## src/rtl/store_unit.sv

```systemverilog
// rtl/store_unit.sv - two-entry store buffer with lane formatting, alignment fault and load-hazard check
module store_unit (
    input  logic        clk,
    input  logic        rst,
    input  logic        st_valid,
    output logic        st_ready,
    input  logic [31:0] st_addr,
    input  logic [31:0] st_data,
    input  logic [2:0]  st_funct3,
    output logic        st_fault,
    output logic        mem_req,
    output logic [31:0] mem_addr,
    output logic [31:0] mem_wdata,
    output logic [3:0]  mem_be,
    input  logic        mem_ack,
    input  logic [31:0] ld_check_addr,
    output logic        ld_hazard,
    output logic        empty
);
    typedef enum logic {IDLE, REQ} state_t;

    state_t      state;
    logic [29:0] q_addr [2];
    logic [3:0]  q_be   [2];
    logic [31:0] q_data [2];
    logic        head, tail;
    logic [1:0]  count;

    logic        legal;
    logic [3:0]  new_be;
    logic [31:0] new_data;
    logic        push, pop;
    logic [29:0] ld_word;

    always_comb begin
        legal    = 1'b0;
        new_be   = 4'b0000;
        new_data = st_data;
        case (st_funct3)
            3'b000: begin
                legal    = 1'b1;
                new_be   = 4'b0001 << st_addr[1:0];
                new_data = {4{st_data[7:0]}};
            end
            3'b001: begin
                legal    = ~st_addr[0];
                new_be   = st_addr[1] ? 4'b1100 : 4'b0011;
                new_data = {2{st_data[15:0]}};
            end
            3'b010: begin
                legal    = (st_addr[1:0] == 2'b00);
                new_be   = 4'b1111;
            end
            default: legal = 1'b0;
        endcase
    end

    assign st_ready = ~rst && (count != 2'd2);
    assign push     = st_valid && st_ready && legal;
    assign pop      = (state == REQ) && mem_ack;
    assign empty    = (count == 2'd0) && (state == IDLE);

    // The in-flight store is still the head entry, so the FIFO check covers it;
    // the mem_addr term keeps the hazard visible regardless of pointer timing.
    assign ld_word   = ld_check_addr[31:2];
    assign ld_hazard = (mem_req && mem_addr[31:2] == ld_word)
                    || (count != 2'd0 && q_addr[head] == ld_word)
                    || (count == 2'd2 && q_addr[~head] == ld_word);

    always_ff @(posedge clk) begin
        if (rst) begin
            state     <= IDLE;
            head      <= 1'b0;
            tail      <= 1'b0;
            count     <= 2'd0;
            st_fault  <= 1'b0;
            mem_req   <= 1'b0;
            mem_addr  <= 32'd0;
            mem_wdata <= 32'd0;
            mem_be    <= 4'd0;
        end else begin
            st_fault <= st_valid && st_ready && ~legal;
            if (push) begin
                q_addr[tail] <= st_addr[31:2];
                q_be[tail]   <= new_be;
                q_data[tail] <= new_data;
                tail         <= ~tail;
            end
            if (pop)
                head <= ~head;
            count <= count + {1'b0, push} - {1'b0, pop};

            case (state)
                IDLE: begin
                    if (count != 2'd0) begin
                        state     <= REQ;
                        mem_req   <= 1'b1;
                        mem_addr  <= {q_addr[head], 2'b00};
                        mem_be    <= q_be[head];
                        mem_wdata <= q_data[head];
                    end
                end
                REQ: begin
                    if (mem_ack) begin
                        // With one entry left, a same-cycle push lands at ~head and is issued directly.
                        if (count == 2'd2) begin
                            mem_addr  <= {q_addr[~head], 2'b00};
                            mem_be    <= q_be[~head];
                            mem_wdata <= q_data[~head];
                        end else if (push) begin
                            mem_addr  <= {st_addr[31:2], 2'b00};
                            mem_be    <= new_be;
                            mem_wdata <= new_data;
                        end else begin
                            state   <= IDLE;
                            mem_req <= 1'b0;
                        end
                    end
                end
                default: state <= IDLE;
            endcase
        end
    end
endmodule

```

## config.mk

```make
export PLATFORM = asap7
export DESIGN_NAME = store_unit
export DESIGN_NICKNAME = d
export VERILOG_FILES = /design/src/rtl/store_unit.sv
export SDC_FILE = /design/constraint.sdc
export NUM_CORES = 1
export LEC_CHECK = 0
export ABC_AREA = 1
export BUFFER_PORTS_ARGS = -buffer_cell BUFx2_ASAP7_75t_R
export CELL_PAD_IN_SITES_DETAIL_PLACEMENT = 1
export CELL_PAD_IN_SITES_GLOBAL_PLACEMENT = 2
export CORE_UTILIZATION = 38
export CORNER = TC
export CTS_CLUSTER_DIAMETER = 10
export DETAILED_ROUTE_END_ITERATION = 16
export GPL_TIMING_DRIVEN = 0
export MAX_ROUTING_LAYER = M5
export PLACE_DENSITY = 0.82
export SYNTH_ARGS = -nofsm -noshare
export SYNTH_HDL_FRONTEND = slang
export SYNTH_SLANG_ARGS = --single-unit
export TNS_END_PERCENT = 10
```

## constraint.sdc

```tcl
# times in ps, capacitances in fF
create_clock -name clk -period 390 [get_ports clk]
set_input_delay 58.5 -clock clk [delete_from_list [all_inputs] [get_ports clk]]
set_output_delay 58.5 -clock clk [all_outputs]
set_load 2 [all_outputs]
```

==> results of run 1 <==
flip-flops by register name, indices dropped and copies added, names as in the netlist, 2 cells and up, named ones only:
signal,count
q_data,64
q_be,8
count,2
mem_be,4
mem_addr,30
q_addr,60
mem_wdata,32
power by group through the flow:
| stage | Sequential [mW] | Combinational [mW] | Clock [mW] |
|---|---|---|---|
| after floorplan | 1.01 | 1.04 | 0 |
| after global placement | 1.03 | 1.27 | 0 |
| after detailed placement | 1.03 | 1.28 | 0 |
| after CTS | 1.01 | 1.30 | 0.697 |
| after global routing | 1.02 | 1.37 | 0.717 |
| final | 1.01 | 1.32 | 0.691 |
layout make-up:
type                       instances  area (µm²)
clock buffer                      24        6.91
fill                            3632         301
multi-input combinational       1312         129
sequential                       206        60.1
tap                              172        5.02
clock inverter                     8        2.13
timing repair buffer             207        15.3
inverter                         162        7.33
tie                                2      0.0875
buffer                           122        12.8
routing by layer:
layer | global-route usage | vias up
M1 | - | 6395
M2 | 0.296 | 9823
M3 | 0.284 | 1007
M4 | 0.0282 | 136
M5 | 0.0160 | 0
M6 | - | 0
M7 | - | -
worst max path at each step:
stage / end / from / cells after the start
after CTS: ld_hazard / flip-flop / 12
after global routing: ld_hazard / flip-flop / 12
after floorplan: ld_hazard / head / 12
after detailed placement: ld_hazard / flip-flop / 12
after global placement: ld_hazard / flip-flop / 12
final: ld_hazard / flip-flop / 11
metrics by stage:
step                      total power [mW]  cells  setup WS (ps)
after floorplan                       2.05   1804           71.5
after global placement                2.30   2144          -5.98
after detailed placement              2.31   2144          -4.78
after CTS                             3.01   2212          -70.0
after global routing                  3.11   2215          -74.3
final                                 3.02   2215          -62.9
cells by family after synthesis:
group	synth area share
xor+xnor	0.0155
compound gates	0.342
other cells	0.000211
flops	0.290
buf+inv	0.0867
simple gates	0.266
timing repair:
action | CTS | global route
resized for setup | 37 | 44
setup endpoints to repair | 1 | 1
pin swaps | 0 | 12
hold buffers | 36 | 1
setup buffers | 0 | 1
hold endpoints to repair | 69 | 2
cloned | 0 | 1
cells in the final DEF, fill, tap and decap left out, types with 15 or more instances in the layout:
cell / instances
BUFx16f: 15
INVx1: 154
AOI21x1: 126
OR2x2: 16
OA21x2: 71
DFFHQNx1: 205
AO21x1: 322
NAND2x1: 165
NOR2x1: 299
BUFx3: 35
AND2x2: 69
AND3x1: 19
OAI21x1: 103
BUFx2: 264
AO32x1: 16
BUFx6f: 15
==> results.txt, run 1 <==
outcome - finished, violations left
failing checks - setup timing
worst skew pair latency - 93 ps
M2 wire length - 2.77 mm
Die Width - 25.3 µm
sequential fraction of the synthesis area - 0.290
chip height - 25.3 µm
Leak - 219 nW
Post-DRT Antenna Nets - 0
CP endpoint kind - output pin
cell internal pwr - 1.87 mW
Max VDD drop - 4450 µV
CTS clock-pin slew for the worst setup and hold paths - 16 ps
R2R depth - 8
fraction of layout cells with a size suffix above 1 - 0.279
Slew HR - 0.555
sequential power share - 0.335
worst-path cell chain - BUFx6f -> BUFx6f -> NOR2x1 -> OAI21x1 -> NAND2x1 -> NOR3x1 -> NAND2x1 -> NOR2x1 -> AOI21x1 -> NAND2x1 -> BUFx3
M3 wire len - 3.60 mm
Net Sw Power - 1.15 mW
CTS tree - done
syn_area_per_cell - 0.115 µm²
HP Class - input pin to flip-flop
Syn. warnings - 1
worst-path maximum fanout - 10
nets@finish - 2,134
max layer used - M5
startpoint types - flip-flop
Seq cells post-synth - 206
CP delay by family, top - simple AND/OR/NAND/NOR gates
fin util - 0.442
I/O pin cnt - 176
Hold Crit Depth - 2
RSZ-0062 raised after global routing - yes
first-pass GRT wire length - 10.0 mm
worst hold margin - 3.22 ps
pwr dens - 12,600 mW/mm²
antenna cell count - 0
Yosys cell types - 33
final hold violation count - 0
top_reg_cell synth - DFFHQNx1
GRT Overall Usage - 0.169
# port buffers - 168
Sum Neg Setup Slack - -62.9 ps
DR WL/cell - 3.20 µm
pin count of the biggest net entering global routing - 22
WP data arrival - 394 ps
Setup Viol. Count Final - 1
post-layout instance area - 239 µm²
Vias/cell - 7.84
P&R area growth vs syn - 15.5%
cts bufs inserted - 18
CP max stage cell - DFFHQNx2
Die ar. - 642 µm²
Post-DP HPWL - 5.42 mm
synth top area cells - DFFHQNx1, AO21x1, NOR2x1
max incr delay on CP - 77 ps
GP Congestion - 0.713
mapped cell area - 207 µm²
post-synth top area cell - DFFHQNx1
DRC violations left - 0
Combinational Power Share - 0.437
Core Area - 540 µm²
CP required - 332 ps
hold_sp - st_data[0]
worst r2r src - count[0]
WP buf/inv - 3
Hold EP - q_data[1][0]
site row count - 86
final slew viol count - 0
Worst Skew - 10.4 ps
Most Frequent Cell on Critical Path - NAND2x1
most frequent cell after synthesis - AO21x1
fmax - 2210 MHz
Clock Tree Buf Depth - 3
Initial Util - 0.383
vias in the first global route - 15,800
clock period minus final worst setup slack - 453 ps
RR Endpoint - mem_wdata[28]
DR vias - 17,400
Post-DP Area - 224 µm²
Reg2Reg Setup Slack - 38 ps
asr flop ratio synth - 0
clk sinks - 206
post-synth top area share - 0.290
clk root buf - BUFx8
setup slack after layout - -62.9 ps
critical path class - flip-flop to output pin
period utilisation layout - 1.16
worst slew pin tran - 142 ps
drt first pass iters - 6
Syn Inst Count - 1,803
M4 wire length - 572 µm
drt total wl - 7.08 mm
grt total ovfl - 0
initial drt markers - 324
max_cap viols - 0
clock share of power - 0.229
H-tree levels - 1
Post-synth top cells - AO21x1, NOR2x1, DFFHQNx1
sw frac - 0.380
Note: power is estimated with default switching activity, not from simulation.
==> inputs of run 2 (changes only) <==
- BUFFER_PORTS_ARGS: -buffer_cell BUFx2_ASAP7_75t_R -> default
- CORE_UTILIZATION: 38 -> 41
- DONT_BUFFER_PORTS: default -> 1
==> results.txt, run 2 (synthesis gave the netlist of run 1 again) <==
Reg with most FFs - q_data
Placed Cells incl. Taps - 1,968 (-8.2%)
# port buffers - 0 (-100%)
max FFs per register - 64 (unchanged)
Core Area - 496 µm² (-8.2%)
Fill cells - 3,455 (-4.9%)
CP max stage cell - DFFHQNx1
fin util - 0.472 (+0.0301)
multi-input logic area - 129 µm² (about the same)
CTS tree - done
worst r2r src - count[0]
Hold Crit Depth - 3 (+1)
max_cap viols - 0 (unchanged)
WP buf/inv - 2 (-1)
worst-path cell chain - BUFx6f -> BUFx6f -> NAND2x1 -> AND3x1 -> NOR2x1 -> NAND2x1 -> NOR2x1 -> NAND2x1 -> NOR2x1 -> NAND2x1 -> NAND2x1
R2R depth - 8 (unchanged)
max incr delay on CP - 53 ps (-23 ps)
Initial Util - 0.417 (+0.0342)
WP data arrival - 377 ps (-18 ps)
non-filler cells, final - 2,149 (-3.0%)
Post-DRT Antenna Nets - 0 (unchanged)
clock period minus final worst setup slack - 435 ps (-17.5 ps)
pwr dens - 12,400 mW/mm² (-1.6%)
Largest regs - q_data: 64 flops, q_addr: 60 flops, mem_wdata: 32 flops
critical path class - flip-flop to output pin
fmax - 2300 MHz (+4.0%)
P&R area growth vs syn - 13.3%
antenna cell count - 0 (unchanged)
Reg2Reg Setup Slack - 38 ps (about the same)
period utilisation layout - 1.12 (-0.0449)
DR WL/cell - 3.40 µm (+6.2%)
failing checks - setup timing
clk root buf - BUFx8
drt total wl - 7.30 mm (+3.1%)
CP endpoint kind - output pin
clk sinks - 206 (unchanged)
Max VDD drop - 4320 µV (-2.8%)
Post-DP Area - 212 µm² (-5.6%)
Worst Skew - 14.3 ps (+3.86 ps)
final slew viol count - 0 (unchanged)
GRT Overall Usage - 0.187 (+0.0186)
setup slack after layout - -45.4 ps (+17.5 ps)
drt first pass iters - 4 (-2)
leading cell type in the layout, fill and taps excluded - AO21x1
CP delay by family, top - simple AND/OR/NAND/NOR gates
worst-path maximum fanout - 10 (unchanged)
Clock Tree Buf Depth - 3 (unchanged)
post-layout instance area - 234 µm² (-2.0%)
I/O pin cnt - 176 (unchanged)
Most Frequent Cell on Critical Path - NAND2x1
worst slew pin tran - 119 ps (-23.5 ps)
worst hold margin - 4.09 ps (+0.866 ps)
CP required - 332 ps (about the same)
Die ar. - 598 µm² (-6.8%)
DRC violations left - 0 (unchanged)
Post-DP HPWL - 5.33 mm (-1.7%)
nets@finish - 2,078 (-2.6%)
cts bufs inserted - 17 (-1)
hold_sp - st_addr[1]
Leak - 215 nW (-1.4%)
Setup Viol. Count Final - 1 (unchanged)
initial drt markers - 279 (-14%)
first-pass GRT wire length - 10.1 mm (+1.2%)
grt total ovfl - 0 (unchanged)
RSZ-0062 raised after global routing - yes
HP Class - input pin to flip-flop
Die Width - 24.5 µm (-3.4%)
Hold EP - mem_be[2]
startpoint types - flip-flop
fraction of layout cells with a size suffix above 1 - 0.258 (-0.0206)
most frequent cells in the layout - AO21x1, NOR2x1, DFFHQNx1, BUFx2, NAND2x1
Vias/cell - 8.05 (+2.6%)
worst skew pair latency - 96 ps (+3 ps)
chip height - 24.5 µm (-3.4%)
GP Congestion - 0.708 (-0.62%)
CP Depth - 11 (unchanged)
register area - 60.1 µm² (about the same)
pin count of the biggest net entering global routing - 22 (unchanged)
CTS clock-pin slew for the worst setup and hold paths - 17 ps (about the same)
pre-CTS setup slack - 16.2 ps (+20.9 ps)
H-tree levels - 1 (unchanged)
site row count - 82 (-4.7%)
final hold violation count - 0 (unchanged)
Slew HR - 0.628 (+0.0735)
RR Endpoint - mem_wdata[30]
vias in the first global route - 15,900 (+0.11%)
DR vias - 17,300 (-0.41%)
outcome - finished, violations left
-- run 2: cell types whose count changed in the layout (fill, tap and decap cells not counted), sizes merged --
cell | before | now
BUF | 353 | 296
INV | 165 | 166
CKINVDC | 5 | 3
-- run 2: cell type report --
type | count | area share
sequential | 206 | 0.256
multi-input combinational | 1312 | 0.552
tap | 164 | 0.0204
inverter | 162 | 0.0313
clock inverter | 7 | 0.00622
buffer | 122 | 0.0569
clock buffer | 22 | 0.0256
timing repair buffer | 152 | 0.0505
tie | 2 | 0.000373
-- run 2: stage by stage --
| stage | TNS [ps] | power, mW |
|---|---|---|
| final | -45.4 | 2.92 |
| after detailed placement | 0 | 2.23 |
| after global placement | 0 | 2.22 |
| after global routing | -57.3 | 3.00 |
| after CTS | -40.7 | 2.90 |
| after floorplan | 0 | 2.05 |
-- run 2: repair_timing --
item,in CTS,in global routing
pin swaps,7,7
hold buffers,130,8
endpoints found under the setup margin,1,1
resized for setup,83,12
cloned,6,1
hold endpoints to repair,127,14
setup buffers,6,1
-- run 2: how the worst max path moves through the flow --
stage / from / end
global placement: flip-flop / ld_hazard
CTS: flip-flop / ld_hazard
finish: head / ld_hazard
global route: head / ld_hazard
floorplan: head / ld_hazard
detailed placement: flip-flop / ld_hazard
-- run 2: metal layers --
layer | global-route usage | vias to the layer above | wire (µm) | part of all wire
M1 | - | 6281 | - | -
M2 | 0.307 | 9710 | 2610 | 0.36
M3 | 0.316 | 1109 | 3680 | 0.50
M4 | 0.0394 | 190 | 716 | 0.098
M5 | 0.0320 | 0 | 287 | 0.039
M6 | - | 0 | 0 | 0
M7 | - | - | 0 | 0
-- run 2: worst register-to-register path, stage delays in order, from the launching register on --
cell,delay (ps)
DFFHQNx1,72
INVx2,20
NOR2x2,20
BUFx3,36
BUFx2,50
BUFx2,55
NOR3x1,36
OA21x2,32
AOI21x1,14
-- run 2: where the power goes --
group | switching, mW | internal [mW] | total (mW)
clock | 0.274 | 0.335 | 0.610
sequential | 0.135 | 0.876 | 1.01
combinational | 0.708 | 0.586 | 1.29
total | 1.12 | 1.80 | 2.92
